===== src/rtl/noc_flit_pkg.sv =====
// rtl/noc_flit_pkg.sv - shared flit field layout, FSM states and flit slice helper
package noc_flit_pkg;

    // Field offsets counted down from the flit MSB
    localparam int FLIT_VALID_POS = 0;
    localparam int FLIT_HEAD_POS  = 1;
    localparam int FLIT_TAIL_POS  = 2;
    localparam int FLIT_VC_POS    = 3;

    localparam int MAX_WORD_W = 256;

    localparam logic [0:0] IDLE = 1'b0;
    localparam logic [0:0] SEND = 1'b1;

    // Flit 1 is the most significant slice; idx 0 selects flit 1
    function automatic logic [MAX_WORD_W-1:0] flit_slice(
        input logic [MAX_WORD_W-1:0] word,
        input int                    flit_w,
        input int                    idx
    );
        logic [MAX_WORD_W-1:0] mask;
        mask = {MAX_WORD_W{1'b1}} >> (MAX_WORD_W - flit_w);
        return (word >> ((3 - idx) * flit_w)) & mask;
    endfunction

endpackage


===== src/rtl/packet_word_fifo.sv =====
// rtl/packet_word_fifo.sv - synchronous wide-word FIFO with full/empty flags
module packet_word_fifo #(
    parameter int WIDTH = 36,
    parameter int DEPTH = 2
) (
    input  logic                     clk,
    input  logic                     rst_n,
    input  logic                     wr_en,
    input  logic [WIDTH-1:0]         wr_data,
    input  logic                     rd_en,
    output logic [WIDTH-1:0]         rd_data,
    output logic                     full,
    output logic                     empty,
    output logic [$clog2(DEPTH):0]   count
);
    localparam int AW = $clog2(DEPTH);

    logic [WIDTH-1:0] mem [DEPTH];
    logic [AW-1:0]    wr_ptr;
    logic [AW-1:0]    rd_ptr;
    logic             do_wr;
    logic             do_rd;

    assign full    = (count == (AW+1)'(DEPTH));
    assign empty   = (count == '0);
    assign do_wr   = wr_en && !full;
    assign do_rd   = rd_en && !empty;
    assign rd_data = mem[rd_ptr];

    always_ff @(posedge clk) begin
        if (do_wr) mem[wr_ptr] <= wr_data;
    end

    always_ff @(posedge clk or negedge rst_n) begin
        if (!rst_n) begin
            wr_ptr <= '0;
            rd_ptr <= '0;
            count  <= '0;
        end else begin
            if (do_wr) wr_ptr <= wr_ptr + 1'b1;
            if (do_rd) rd_ptr <= rd_ptr + 1'b1;
            if (do_wr && !do_rd)      count <= count + 1'b1;
            else if (!do_wr && do_rd) count <= count - 1'b1;
        end
    end

endmodule


===== src/rtl/flit_serializer.sv =====
// rtl/flit_serializer.sv - wide packet word to per-cycle flit stream with per-VC credits
module flit_serializer
    import noc_flit_pkg::*;
#(
    parameter int WIDTH_IN         = 36,
    parameter int FLIT_WIDTH       = WIDTH_IN / 4,
    parameter int VC_ADDRESS_WIDTH = 1,
    parameter int BUFFER_DEPTH     = 8,
    parameter int FIFO_DEPTH       = 2
) (
    input  logic                            clk,
    input  logic                            rst_n,
    input  logic [WIDTH_IN-1:0]             data_in,
    input  logic                            valid_in,
    output logic                            ready_out,
    output logic [FLIT_WIDTH-1:0]           flit_out,
    output logic                            flit_valid_out,
    input  logic [2**VC_ADDRESS_WIDTH-1:0]  credit_in
);
    localparam int NUM_VC    = 2**VC_ADDRESS_WIDTH;
    localparam int CW        = $clog2(BUFFER_DEPTH + 1);
    localparam int FAW       = $clog2(FIFO_DEPTH);
    localparam int VALID_BIT = FLIT_WIDTH - 1 - FLIT_VALID_POS;
    localparam int TAIL_BIT  = FLIT_WIDTH - 1 - FLIT_TAIL_POS;
    localparam int VC_MSB    = FLIT_WIDTH - 1 - FLIT_VC_POS;

    logic [WIDTH_IN-1:0]         head;
    logic                        full;
    logic                        empty;
    logic [FAW:0]                fifo_count;
    logic                        wr_ok;
    logic                        pop;
    logic                        emit;
    logic                        next_empty;
    logic [0:0]                  state;
    logic [1:0]                  idx;
    logic [FLIT_WIDTH-1:0]       cur;
    logic [VC_ADDRESS_WIDTH-1:0] cur_vc;
    logic [CW-1:0]               credit [NUM_VC];
    logic [NUM_VC-1:0]           has_credit;

    assign ready_out = !full;
    assign wr_ok     = valid_in && !full;

    packet_word_fifo #(
        .WIDTH (WIDTH_IN),
        .DEPTH (FIFO_DEPTH)
    ) u_fifo (
        .clk     (clk),
        .rst_n   (rst_n),
        .wr_en   (valid_in),
        .wr_data (data_in),
        .rd_en   (pop),
        .rd_data (head),
        .full    (full),
        .empty   (empty),
        .count   (fifo_count)
    );

    // The head word is worked on as soon as it lands so a new word reaches flit_out two edges after accept
    always_comb begin
        cur    = FLIT_WIDTH'(flit_slice(MAX_WORD_W'(head), FLIT_WIDTH, int'(idx)));
        cur_vc = cur[VC_MSB -: VC_ADDRESS_WIDTH];
        emit   = !empty && cur[VALID_BIT] && has_credit[cur_vc];
        pop    = !empty && (!cur[VALID_BIT] || (emit && (cur[TAIL_BIT] || idx == 2'd3)));
        next_empty = !wr_ok && (empty || (pop && fifo_count == (FAW+1)'(1)));
    end

    always_ff @(posedge clk or negedge rst_n) begin
        if (!rst_n) begin
            state          <= IDLE;
            idx            <= 2'd0;
            flit_out       <= '0;
            flit_valid_out <= 1'b0;
        end else begin
            state          <= next_empty ? IDLE : SEND;
            flit_valid_out <= emit;
            flit_out       <= emit ? cur : '0;
            if (pop)       idx <= 2'd0;
            else if (emit) idx <= idx + 2'd1;
        end
    end

    for (genvar v = 0; v < NUM_VC; v++) begin : g_credit
        logic [CW-1:0] cnt;
        logic          dec;

        assign dec           = emit && (cur_vc == VC_ADDRESS_WIDTH'(v));
        assign credit[v]     = cnt;
        assign has_credit[v] = (credit[v] != '0);

        always_ff @(posedge clk or negedge rst_n) begin
            if (!rst_n) begin
                cnt <= CW'(BUFFER_DEPTH);
            end else if (credit_in[v] && !dec) begin
                if (cnt != CW'(BUFFER_DEPTH)) cnt <= cnt + 1'b1;
            end else if (!credit_in[v] && dec) begin
                cnt <= cnt - 1'b1;
            end
        end

`ifndef SYNTHESIS
        always_ff @(posedge clk) begin
            if (rst_n) assert (!(credit_in[v] && !dec && cnt == CW'(BUFFER_DEPTH)));
        end
`endif
    end

endmodule


===== config.mk =====
export PLATFORM = asap7
export DESIGN_NAME = flit_serializer
export DESIGN_NICKNAME = d
export VERILOG_FILES = /design/src/rtl/noc_flit_pkg.sv /design/src/rtl/packet_word_fifo.sv /design/src/rtl/flit_serializer.sv
export SDC_FILE = /design/constraint.sdc
export NUM_CORES = 1
export LEC_CHECK = 0
export ABC_AREA = 1
export BUFFER_PORTS_ARGS = -buffer_cell BUFx2_ASAP7_75t_R
export CAP_MARGIN = 5
export CORE_MARGIN = 2
export CORE_UTILIZATION = 35
export CORNER = TC
export CTS_CLUSTER_DIAMETER = 5
export DETAILED_ROUTE_END_ITERATION = 10
export SYNTH_ARGS = -nofsm -noshare
export SYNTH_HDL_FRONTEND = slang
export SYNTH_HIERARCHICAL = 1
export SYNTH_MINIMUM_KEEP_SIZE = 0
export SYNTH_SLANG_ARGS = --single-unit

===== constraint.sdc =====
# times in ps, capacitances in fF
create_clock -name clk -period 680 [get_ports clk]
set_input_delay 34 -clock clk [delete_from_list [all_inputs] [get_ports clk]]
set_output_delay 34 -clock clk [all_outputs]
set_load 5 [all_outputs]

After elaboration in Yosys (flattened, before gate mapping)
Memory sizes are Yosys's and may differ from the RTL's.
Cells that the tools add are included.
W data, S select, Z words.
{"block": "word_totals", "reg_bits": 24, "ram_bits": 72, "out_inout_bits": 11, "elab_cells": 78, "mem_count": 1}
{"name": "u_fifo.mem", "words": 2, "word_bits": 36, "read_ports": 1, "rd_clocked_by_memory_dff": 0, "wr": 1, "line": "packet_word_fifo.sv:18", "text": "logic [WIDTH-1:0] mem [DEPTH];"}
{"block": "classes", "addsub": 10, "mul": 1, "order_cmp": 1, "eq_ne": 6, "shift": 1, "mux": 15, "bitwise_logic": 1, "reduce_logical": 34}
{"cell": "$shr A36 B32 Y9", "n": 1}
{"cell": "$mux W4", "n": 6}
{"cell": "$logic_and A1 B1 Y1", "n": 14}
{"cell": "$logic_not A1 Y1", "n": 9}
{"cell": "$mux W9", "n": 1}
{"cell": "$add A4 B1 Y4 const B", "n": 2}
{"cell": "$mul A3 B5 Y8 const B", "n": 1}
{"cell": "$mux W2", "n": 4}
{"cell": "$ne A4 B4 Y1 const B", "n": 2}
{"cell": "$reduce_bool A2 Y1", "n": 4}
{"cell": "$reduce_bool A4 Y1", "n": 2}
{"cell": "$sub A4 B1 Y4 const B", "n": 2}
{"cell": "$add A2 B1 Y2 const B", "n": 2}
{"cell": "$eq A2 B2 Y1 const B", "n": 2}
{"cell": "$mux W1", "n": 4}
{"cell": "$ne A2 B1 Y1 const B", "n": 2}
{"cell": "$reduce_and A2 Y1", "n": 2}
{"cell": "$sub A2 B2 Y3 const A", "n": 1}
{"cell": "$add A1 B1 Y1 const B", "n": 2}
{"cell": "$logic_not A2 Y1", "n": 1}
{"cell": "$logic_or A1 B1 Y1", "n": 2}
{"cell": "$lt A1 B2 Y1 const B", "n": 1}
{"cell": "$sub A2 B1 Y2 const B", "n": 1}
{"cell": "$not A1 Y1", "n": 1}

Longest topological paths before layout
Gate-level depths: netlist (run 1).
{"block": "depth", "ltp_word": 13, "mapped_depth": 14, "ltp_nobuf": 12}

Modules after synthesis
Netlist (run 1), hierarchy kept.
{"mod": "packet_word_fifo", "instances": 1, "cells_per_inst": 498, "area_each_um2": 70.684, "seq_area_each_um2": 22.512}
{"mod": "flit_serializer", "instances": 1, "cells_per_inst": 155, "area_each_um2": 20.704, "seq_area_each_um2": 7.203}

Worst setup path after synthesis (run 1)
OpenSTA, ideal clock, no wires.
{"block": "synth_path", "path_kind": "register to register", "start": "reg u_fifo.rd_ptr", "end": "reg g_credit[1].cnt[2]", "setup_time_ps": 22.3, "arrival_time_ps": 355.0, "required_time_ps": 657.7, "path_slack_ps": 302.7, "stages_incl_launch_ff": 15, "path_buffers": 2, "synth_period_minus_slack_ps": 377.3, "path_cell_list": "DFFASRHQNx1 > BUFx2 > BUFx2 > NOR2x1 > AO21x1 > NAND2x1 > AOI21x1 > OAI21x1 > OAI21x1 > FAx1 > INVx1 > OA21x2 > NOR2x1 > NAND2x1 > NAND2x1"}
{"block": "synth_via", "elab_chain_cells": 10, "word_cells_on_any_way": 14, "classes_between": "eq/ne (1); shift (1); mux (3); reduce/logical (8); memory (1)"}
{"item": "start, declared", "line": "packet_word_fifo.sv:20", "text": "logic [AW-1:0] rd_ptr;"}
{"item": "start signal, assigned", "line": "packet_word_fifo.sv:41", "text": "if (do_rd) rd_ptr <= rd_ptr + 1'b1;"}
{"item": "$mem_v2 Z2 W36 (*)"}
{"item": "named net head[8]", "line": "flit_serializer.sv:27", "text": "logic [WIDTH_IN-1:0] head;"}
{"item": "$shr A36 B32 Y9 (*)", "line": "noc_flit_pkg.sv:23", "text": "return (word >> ((3 - idx) * flit_w)) & mask;"}
{"item": "$mux W1 (implied by the code) (2 in a row)", "line": "flit_serializer.sv:64", "text": "emit = !empty && cur[VALID_BIT] && has_credit[cur_vc];"}
{"item": "$logic_and A1 B1 Y1", "line": "flit_serializer.sv:64"}
{"item": "$logic_and A1 B1 Y1 (*)", "line": "flit_serializer.sv:88", "text": "assign dec = emit && (cur_vc == VC_ADDRESS_WIDTH'(v));"}
{"item": "$logic_not A1 Y1", "line": "flit_serializer.sv:95", "text": "end else if (credit_in[v] && !dec) begin"}
{"item": "$logic_and A1 B1 Y1", "line": "flit_serializer.sv:95"}
{"item": "$ne A2 B1 Y1 (no source line) / $reduce_bool A2 Y1 (equally long branches)"}
{"item": "$reduce_and A2 Y1 (no source line)"}
{"item": "end signal, assigned", "line": "flit_serializer.sv:94", "text": "cnt <= CW'(BUFFER_DEPTH);"}
{"item": "end signal, assigned", "line": "flit_serializer.sv:96", "text": "if (cnt != CW'(BUFFER_DEPTH)) cnt <= cnt + 1'b1;"}
{"item": "end signal, assigned", "line": "flit_serializer.sv:98", "text": "cnt <= cnt - 1'b1;"}
{"item": "end, declared", "line": "flit_serializer.sv:85", "text": "logic [CW-1:0] cnt;"}
Mark *: on every way through the listed nets, which the timed path passes. The rest lies on a longest branch. The select of a mux whose other input is x is not followed.
A chain may end at the register's enable or synchronous reset.

Final worst setup path (run 1)
{"block": "layout_path", "start": "reg u_fifo.rd_ptr", "end": "reg u_fifo.rd_ptr"}
{"block": "layout_via", "elab_chain_cells": 9, "word_cells_on_any_way": 13, "classes_between": "add/sub (1); shift (1); mux (2); reduce/logical (8); memory (1)"}
{"item": "$mem_v2 Z2 W36 (*)"}
{"item": "named net head[23]", "line": "flit_serializer.sv:27"}
{"item": "$shr A36 B32 Y9 (*)", "line": "noc_flit_pkg.sv:23"}
{"item": "$mux W1 (implied by the code) (2 in a row)", "line": "flit_serializer.sv:64"}
{"item": "$logic_and A1 B1 Y1", "line": "flit_serializer.sv:64"}
{"item": "$logic_and A1 B1 Y1", "line": "flit_serializer.sv:65", "text": "pop = !empty && (!cur[VALID_BIT] || (emit && (cur[TAIL_BIT] || idx == 2'd3)));"}
{"item": "$logic_or A1 B1 Y1 (*)", "line": "flit_serializer.sv:65"}
{"item": "$logic_and A1 B1 Y1 (*)", "line": "flit_serializer.sv:65"}
{"item": "named net pop", "line": "flit_serializer.sv:32", "text": "logic pop;"}
{"item": "$logic_and A1 B1 Y1 (*)", "line": "packet_word_fifo.sv:27", "text": "assign do_rd = rd_en && !empty;"}
Marked as above.

==> flow_metrics.env, run 1 <==
export IMPL_globalRouteOverflowTotal=0
export IMPL_post_synth_top_area_cell="DFFHQNx1"
export IMPL_ant_nets=0
export IMPL_period_needed_ps=410
export IMPL_vias=5251
export IMPL_totalWireLength_mm=1.51
export IMPL_required_ps=733
export IMPL_dpl_hpwl_mm=1.07
export IMPL_drt_iter0_drc=109
export IMPL_yosys_warnings=33
export IMPL_setup_tns_ps=0
export IMPL_clock_latency_ps=68
export IMPL_areaGrowthSynthToFinish_pct=7.74
export IMPL_die_h_um=20.2
export IMPL_post_place_ws_ps=270
export IMPL_slew_headroom=0.145
export IMPL_place_area_um2=93.1
export IMPL_yosys_area_top_type_share=0.230
export IMPL_power_leakage_nw=68.7
export IMPL_reg2reg_to="u_fifo/rd_ptr"
export IMPL_grt_pass1_wl_mm=2.46
export IMPL_setup_ws_ps=270
export IMPL_power_density_mw_per_mm2=10800
export IMPL_final_nets=782
export IMPL_min_path_cells=3
export IMPL_grt_pass1_vias=4862
export IMPL_yosysSeqAreaShare=0.325
export IMPL_track_usage=0.0463
export IMPL_die_width_um=20.2
export IMPL_status="finished, final reports clean"
export IMPL_cts_max_path_buffers=2
export IMPL_synth_comb_area_leader="simple AND/OR/NAND/NOR gates"
export IMPL_synth_avg_cell_area_um2=0.140
export IMPL_cts_setup_buffers=0
export IMPL_synth_compound_area_frac=0.183
export IMPL_finalMaxSlewViolations=0
export IMPL_fmaxAchievable_mhz=2440
export IMPL_layout_common_cells="INVx1 (102), BUFx2 (92), OAI21x1 (80)"
export IMPL_vdd_drop_max_uv=2530
export IMPL_synth_xor_area_frac=0.0140
export IMPL_cp_arrival_ps=463
export IMPL_post_drt_wl_per_cell_um=1.75
export IMPL_tightest_slew_ps=274
export IMPL_ctsRootBufferMaster="BUFx4"
export IMPL_post_drt_via_cell_ratio=6.10
export IMPL_holdPathEnd="u_fifo/count[0]"
export IMPL_clkSinkCount=95
export IMPL_syn_inst=653
export IMPL_io_buffers=51
export IMPL_skew_ps=5.26
export IMPL_clkSlewWorstSetupHoldPaths_ps=27
export IMPL_period_share=0.602
export IMPL_ys_ff_latch=95
export IMPL_coreArea_um2=256
export IMPL_reg2reg_depth=12
export IMPL_cts_tree="built"
export IMPL_initial_core_util=0.356
export IMPL_criticalPathCategory="reg2reg"
export IMPL_power_mw=1.06
export IMPL_cts_inserted_buffers=9
export IMPL_crit_start="u_fifo/rd_ptr"
export IMPL_die_area_um2=406
export IMPL_critPathCaptureType="flip-flop"
export IMPL_setup_violations_final=0
export IMPL_grt_start_max_net_pins=74
export IMPL_drive_gt1_frac=0.297
export IMPL_io_pins=52
export IMPL_fin_area_um2=98.5
export IMPL_hold_violations=0
export IMPL_h_tree_depth=3
export IMPL_maxCapViolations=0
export IMPL_final_common_cell="INVx1"
export IMPL_synthAdderAreaFrac=0.00447
export IMPL_timing_rr_start="u_fifo/rd_ptr"
export IMPL_netlist_area_um2=91.4
export IMPL_hp_class="in2reg"
export IMPL_synth_simple_area_share=0.341
export IMPL_grt_setup_unrepaired="false"
export IMPL_cp_start_kind="flip-flop"
export IMPL_ctsResizeCount=0
export IMPL_post_route_drc_count=0
export IMPL_crit_fanout=73
export IMPL_place_congestion=0.530
export IMPL_cts_hold_buf=40
export IMPL_synthDistinctLibCells=35
export IMPL_diodes=0
export IMPL_min_from="valid_in"
export IMPL_ys_top_cells_by_area="DFFHQNx1 (23%), NAND3x1 (13%), NAND2x2 (12%)"
export IMPL_firstDrtPassIters=4
export IMPL_core_rowCount=59
export IMPL_rrSetupSlack_ps=270
==> synth_stat cells (all sizes together) <==
| cell | number |
|---|---|
| INV | 110 |
| NAND2 | 90 |
| OAI21 | 80 |
| NAND3 | 76 |
| DFFHQN | 72 |
| NOR2 | 53 |
| BUF | 45 |
| AO21 | 40 |
| DFFASRHQN | 23 |
| AOI21 | 11 |
| AO22 | 10 |
| OA21 | 8 |
| XOR2 | 8 |
| AND2 | 7 |
| OR3 | 5 |
| AND3 | 4 |
| NOR3 | 3 |
| FA | 2 |
| TIEHI | 2 |
| AND5 | 1 |
| AO221 | 1 |
| AOI211 | 1 |
| OAI22 | 1 |
==> worst max-delay path by stage <==
| stage | slack [ps] | to |
|---|---|---|
| 3_5_place_dp | 270 | u_fifo/rd_ptr |
| 5_1_grt | 246 | u_fifo/rd_ptr |
| 2_1_floorplan | 303 | g_credit[1].cnt[2] |
| 4_1_cts | 268 | g_credit[1].cnt[2] |
| 3_3_place_gp | 275 | g_credit[1].cnt[2] |
| 6_report | 270 | u_fifo/rd_ptr |
==> worst max-delay path, cell delays in order (launching register included) <==
cell         delay (ps)
DFFASRHQNx1          62
BUFx6f               50
NOR2x1               28
AO21x1               28
NAND3x1              24
NAND2x2              20
OAI21x1              26
INVx1                24
OAI22x1              21
AOI21x1              26
INVx1                25
AO21x1               21
XOR2x2               22
==> logic make-up (layout without fill, tap and decap cells) <==
| group | after synthesis | in the layout |
|---|---|---|
| buffers and inverters | 155 | 224 |
| AND/OR/NAND/NOR | 239 | 239 |
| AO/OA/AOI/OAI | 152 | 152 |
| XOR/XNOR | 8 | 8 |
| flip-flops | 95 | 95 |
| other | 2 | 23 |
| adder cells (fa/ha/maj) | 2 | 2 |
==> area by class of cell <==
cell class / instances / area, um^2
well taps: 118 / 3.44
fillers: 1288 / 158
inverters: 110 / 5.09
tie cells: 23 / 1.01
multi-input cells: 401 / 49.6
repair buffers: 99 / 8.19
flip-flops and latches: 95 / 29.7
clock buffers: 10 / 1.04
clock inverters: 5 / 0.423
==> through the flow <==
step	utilization	hold WS (ps)	std cells
2_1_floorplan	-	7.33	674
3_3_place_gp	0.363	53.4	803
3_5_place_dp	0.363	53.9	803
4_1_cts	0.380	0.744	858
5_1_grt	0.384	3.86	861
6_report	0.384	8.71	861
==> layer usage <==
metal	vias to the layer above	wire length [um]	track usage
M5	2	47	0.0148
M1	2205	-	-
M2	2890	660	0.107
M7	-	0	0
M6	0	0	0
M4	42	63	0.0129
M3	112	734	0.0907
==> sequential cells by signal (all words and copies together), names as in the netlist <==
register       count
u_fifo/rd_ptr      1
u_fifo/mem        72
idx                2
g_credit.cnt       8
u_fifo/wr_ptr      1
u_fifo/count       2
flit_out           9
==> report_power, final <==
part / switching, mW / total, mW / leakage, nW / internal (mW)
Combinational: 0.377 / 0.618 / 46.8 / 0.240
Clock: 0.0580 / 0.0883 / 1.70 / 0.0303
Sequential: 0.0548 / 0.356 / 20.3 / 0.301
Total: 0.490 / 1.06 / 68.7 / 0.572
No activity file was read; power rests on OpenSTA's default activity.
==> run 2: changes to the inputs <==
- clock period: 680 -> 400 ps (I/O delays scaled with it)
==> run 2 against run 1 <==
Non-clock buffer count is 44 higher; worst hold slack worse by 1.6 ps; setup slack worse by 250 ps; sequential share of layout area is 0.99 points lower; critical path depth is 1 lower; critical endpoint is now g_credit[0].cnt[2]; largest cell class unchanged.
==> flow_metrics.env, run 2 (synthesized netlist as in run 1, its figures left out) <==
export IMPL_diodes=0
export IMPL_period_share=0.943
export IMPL_track_usage=0.0472
export IMPL_firstDrtPassIters=3
export IMPL_clock_latency_ps=68
export IMPL_power_leakage_nw=72.2
export IMPL_required_ps=454
export IMPL_grt_start_max_net_pins=74
export IMPL_hold_violations=0
export IMPL_swShare=0.455
export IMPL_grt_pass1_vias=5118
export IMPL_top_register="u_fifo/mem"
export IMPL_io_buffers=51
export IMPL_post_drt_via_cell_ratio=5.94
export IMPL_totalWireLength_mm=1.52
export IMPL_drt_iter0_drc=109
export IMPL_cts_inserted_buffers=9
export IMPL_slew_headroom=0.0576
export IMPL_post_route_drc_count=0
export IMPL_fin_util=0.397
export IMPL_globalRouteOverflowTotal=0
export IMPL_place_congestion=0.542
export IMPL_power_density_mw_per_mm2=18100
export IMPL_grt_setup_unrepaired="false"
export IMPL_post_place_ws_ps=23.0
export IMPL_wl_m3_um=748
export IMPL_cts_max_path_buffers=2
export IMPL_setup_ws_ps=22.7
export IMPL_final_nets=826
export IMPL_post_drt_wl_per_cell_um=1.68
export IMPL_initial_core_util=0.356
export IMPL_fin_area_um2=102
export IMPL_core_rowCount=59
export IMPL_clkSlewWorstSetupHoldPaths_ps=29
export IMPL_status="finished, final reports clean"
export IMPL_wl_m2_um=659
export IMPL_p_seq_frac=0.318
export IMPL_areaGrowthSynthToFinish_pct=11.4
export IMPL_ctsResizeCount=0
export IMPL_multi_input_area_um2=49.6
export IMPL_setup_violations_final=0
export IMPL_die_width_um=20.2
export IMPL_grt_pass1_wl_mm=2.54
export IMPL_dpl_hpwl_mm=1.11
export IMPL_m4_length_um=64
export IMPL_vias=5375
export IMPL_p_int_mw=1.00
export IMPL_critPathCaptureType="flip-flop"
export IMPL_die_h_um=20.2
export IMPL_register_area_um2=29.7
export IMPL_tightest_slew_ps=302
export IMPL_clkSinkCount=95
export IMPL_place_area_um2=94.1
export IMPL_io_pins=52
export IMPL_ant_nets=0
export IMPL_cts_tree="built"
export IMPL_ctsRootBufferMaster="BUFx4"
export IMPL_largestRegisters="u_fifo/mem x72, flit_out x9, g_credit.cnt x8"
export IMPL_power_switching_mw=0.837
export IMPL_final_common_cell="BUFx2"
export IMPL_fmaxAchievable_mhz=2650
export IMPL_skew_ps=5.96
export IMPL_die_area_um2=406
export IMPL_drive_gt1_frac=0.337
export IMPL_maxCapViolations=0
export IMPL_fill_cells=1308
export IMPL_period_needed_ps=377
export IMPL_layout_common_cells="BUFx2 (128), INVx1 (102), OAI21x1 (80)"
export IMPL_largest_reg_flops=72
export IMPL_pwr_share_comb=0.585
export IMPL_h_tree_depth=3
export IMPL_coreArea_um2=256
export IMPL_criticalPathCategory="reg2reg"
export IMPL_finalMaxSlewViolations=0
export IMPL_setup_tns_ps=0
export IMPL_hp_class="in2reg"
export IMPL_pwr_share_clk=0.097
export IMPL_crit_fanout=57
export IMPL_vdd_drop_max_uv=5240
export IMPL_cp_start_kind="flip-flop"
export IMPL_cp_arrival_ps=431
run 2: through the flow:
stage | cells | hold slack (ps) | power (mW)
6_report | 905 | 7.08 | 1.84
3_5_place_dp | 811 | 39.8 | 1.67
5_1_grt | 905 | 6.82 | 1.92
2_1_floorplan | 674 | -6.67 | 1.63
3_3_place_gp | 811 | 39.9 | 1.66
4_1_cts | 903 | 5.00 | 1.85
run 2: routing by layer:
metal,vias up,track usage
M1,2293,-
M2,2914,0.108
M3,124,0.0940
M4,42,0.0143
M5,2,0.0127
M6,0,0
M7,-,0
run 2: critical path, cell delays in order (launching register included):
cell and delay [ps]:
DFFASRHQNx1 62, BUFx10 35, NOR2x1 23, AO21x1 27, NAND2x1 14, AOI21x1 18
OAI21x1 31, OAI21x1 28, FAx1 38, AND2x2 28, NOR2x1 10, XOR2x2 33
run 2: repair_timing:
item	in CTS	in global routing
hold endpoints to repair	97	0
setup buffers	0	2
hold buffers	77	0
setup endpoints to repair	0	1
run 2: power by group through the flow:
stage	clock, mW	combinational (mW)	sequential [mW]
2_1_floorplan	0	1.04	0.587
4_1_cts	0.181	1.09	0.586
3_3_place_gp	0	1.07	0.599
6_report	0.177	1.08	0.584
5_1_grt	0.188	1.14	0.594
3_5_place_dp	0	1.07	0.599
run 2: layout make-up:
cell class / instances / area share
well taps: 118 / 0.0338
multi-input cells: 401 / 0.487
clock buffers: 12 / 0.0156
clock inverters: 3 / 0.00272
inverters: 110 / 0.0500
tie cells: 23 / 0.00988
flip-flops and latches: 95 / 0.292
repair buffers: 143 / 0.109
run 2: final timing paths:
path                                         from            endpoint  slack [ps]  depth (start not counted)
max in group asynchronous                   rst_n  g_credit[0].cnt[3]         332                          4
worst max register to register      u_fifo/rd_ptr  g_credit[0].cnt[2]          23                         11
worst min-delay path                 credit_in[1]  g_credit[1].cnt[2]           7                          5
worst min register to register  u_fifo/mem[0][18]   u_fifo/mem[0][18]          61                          3
min in group asynchronous                   rst_n         flit_out[8]           9                          4
worst max-delay path                u_fifo/rd_ptr  g_credit[0].cnt[2]          23                         11
==> run 3: changes to the inputs <==
- CORE_UTILIZATION: 35 -> 60
- PLACE_DENSITY: default -> 0.81
==> run 3 against run 2 <==
Maximum frequency down 0.24%; setup slack got worse by 0.90 ps; final cell count fell by 2.3%; first-iteration DRC count increased by 61%; clock power about the same; combinational power about the same; die area is 34% lower; worst hold slack improved by 2.7 ps.
==> flow_metrics.env, run 3 (synthesized netlist as in run 1, its figures left out) <==
export IMPL_ctsResizeCount=0
export IMPL_grt_pass1_vias=5471
export IMPL_cts_tree="built"
export IMPL_core_rowCount=45
export IMPL_cts_setup_buffers=0
export IMPL_track_usage=0.0718
export IMPL_cts_max_path_buffers=2
export IMPL_place_congestion=0.563
export IMPL_cp_arrival_ps=427
export IMPL_crit_start="u_fifo/rd_ptr"
export IMPL_post_route_drc_count=0
export IMPL_grt_start_max_net_pins=74
export IMPL_drive_gt1_frac=0.343
export IMPL_timing_rr_start="u_fifo/rd_ptr"
export IMPL_clkSlewWorstSetupHoldPaths_ps=28
export IMPL_period_needed_ps=378
export IMPL_final_common_cell="BUFx2"
export IMPL_hold_violations=0
export IMPL_areaGrowthSynthToFinish_pct=11.1
export IMPL_ctsRootBufferMaster="BUFx4"
export IMPL_fmaxAchievable_mhz=2640
export IMPL_io_pins=52
export IMPL_coreArea_um2=149
export IMPL_cp_start_kind="flip-flop"
export IMPL_diodes=0
export IMPL_tightest_slew_ps=314
export IMPL_power_density_mw_per_mm2=18200
export IMPL_globalRouteOverflowTotal=0
export IMPL_period_share=0.945
export IMPL_min_from="credit_in[0]"
export IMPL_clock_latency_ps=67
export IMPL_drt_iter0_drc=175
export IMPL_slew_headroom=0.0187
export IMPL_crit_fanout=24
export IMPL_largest_reg_flops=72
export IMPL_post_drt_wl_per_cell_um=1.71
export IMPL_top_register="u_fifo/mem"
export IMPL_layout_common_cells="BUFx2 (132), INVx1 (102), OAI21x1 (80)"
export IMPL_power_mw=1.85
export IMPL_firstDrtPassIters=4
export IMPL_clkSinkCount=95
export IMPL_ant_nets=0
export IMPL_die_area_um2=267
export IMPL_die_h_um=16.3
export IMPL_io_buffers=51
export IMPL_cts_inserted_buffers=9
export IMPL_largestRegisters="u_fifo/mem x72, flit_out x9, g_credit.cnt x8"
export IMPL_fill_cells=711
export IMPL_dpl_hpwl_mm=1.11
export IMPL_critPathCaptureType="flip-flop"
export IMPL_setup_violations_final=0
export IMPL_initial_core_util=0.614
export IMPL_die_width_um=16.3
export IMPL_required_ps=448
export IMPL_final_nets=832
export IMPL_maxCapViolations=0
export IMPL_grt_pass1_wl_mm=2.54
export IMPL_h_tree_depth=3
export IMPL_skew_ps=4.92
export IMPL_hp_class="in2reg"
export IMPL_criticalPathCategory="reg2reg"
export IMPL_fin_util=0.681
export IMPL_vdd_drop_max_uv=4730
export IMPL_status="finished, final reports clean"
export IMPL_finalMaxSlewViolations=0
export IMPL_grt_setup_unrepaired="false"
export IMPL_vias=5632
export IMPL_power_leakage_nw=72.8
export IMPL_post_drt_via_cell_ratio=6.37
export IMPL_setup_tns_ps=0
export IMPL_totalWireLength_mm=1.51
run 3: what timing repair did:
action,in CTS,in global routing
hold endpoints to repair,96,2
setup endpoints to repair,0,0
hold buffers,79,1
run 3: path summary, 6_finish.rpt:
| path | depth (start not counted) | endpoint | slack [ps] |
|---|---|---|---|
| max | 13 | g_credit[1].cnt[2] | 22 |
| min | 4 | g_credit[0].cnt[1] | 10 |
| min in group asynchronous | 4 | flit_out[1] | 12 |
| max reg2reg | 13 | g_credit[1].cnt[2] | 22 |
| min reg2reg | 3 | u_fifo/mem[0][4] | 62 |
| max in group asynchronous | 4 | g_credit[1].cnt[3] | 331 |
run 3: layer usage:
| metal | up-vias | part of all wire | global-route usage | wire (um) |
|---|---|---|---|---|
| M7 | - | 0 | 0 | 0 |
| M1 | 2306 | - | - | - |
| M5 | 0 | 0.032 | 0.0228 | 48 |
| M2 | 3098 | 0.40 | 0.159 | 601 |
| M3 | 193 | 0.52 | 0.149 | 782 |
| M6 | 0 | 0 | 0 | 0 |
| M4 | 35 | 0.054 | 0.0158 | 81 |
run 3: critical path: stages (launching register included):
cell and delay, ps:
DFFASRHQNx1 70, BUFx6f 35, NOR2x1 18, AO21x1 26, NAND3x1 23, NAND2x2 20
OAI21x1 26, OAI21x1 28, FAx1 30, INVx1 19, OA21x2 24, NOR2x1 12
NAND2x1 10, NAND2x1 11
run 3: final cells by class:
cell class	instances	area [um^2]	area share
inverter	110	5.07	0.0500
multi-input combinational	401	49.6	0.488
clock inverter	3	0.262	0.00259
tie	23	1.01	0.00991
tap	90	2.62	0.0259
timing repair buffer	149	11.6	0.115
sequential	95	29.7	0.293
clock buffer	13	1.60	0.0158
run 3: stage by stage:
stage          worst slack [ps]  instance area (um^2)  hold WS [ps]  std cells
3_3_place_gp               28.7                  93.8          40.0        788
2_1_floorplan              22.7                  92.3         -6.67        674
6_report                   21.8                   101          9.77        884
3_5_place_dp               20.2                  93.8          39.6        788
5_1_grt                    5.10                   101          7.16        884
4_1_cts                    19.6                   101         0.473        883
run 3: power breakdown:
group          switching (mW)  internal (mW)  total, mW
Clock                  0.0964         0.0782      0.175
Combinational           0.674          0.413       1.09
Sequential             0.0750          0.512      0.587
Total                   0.846           1.00       1.85
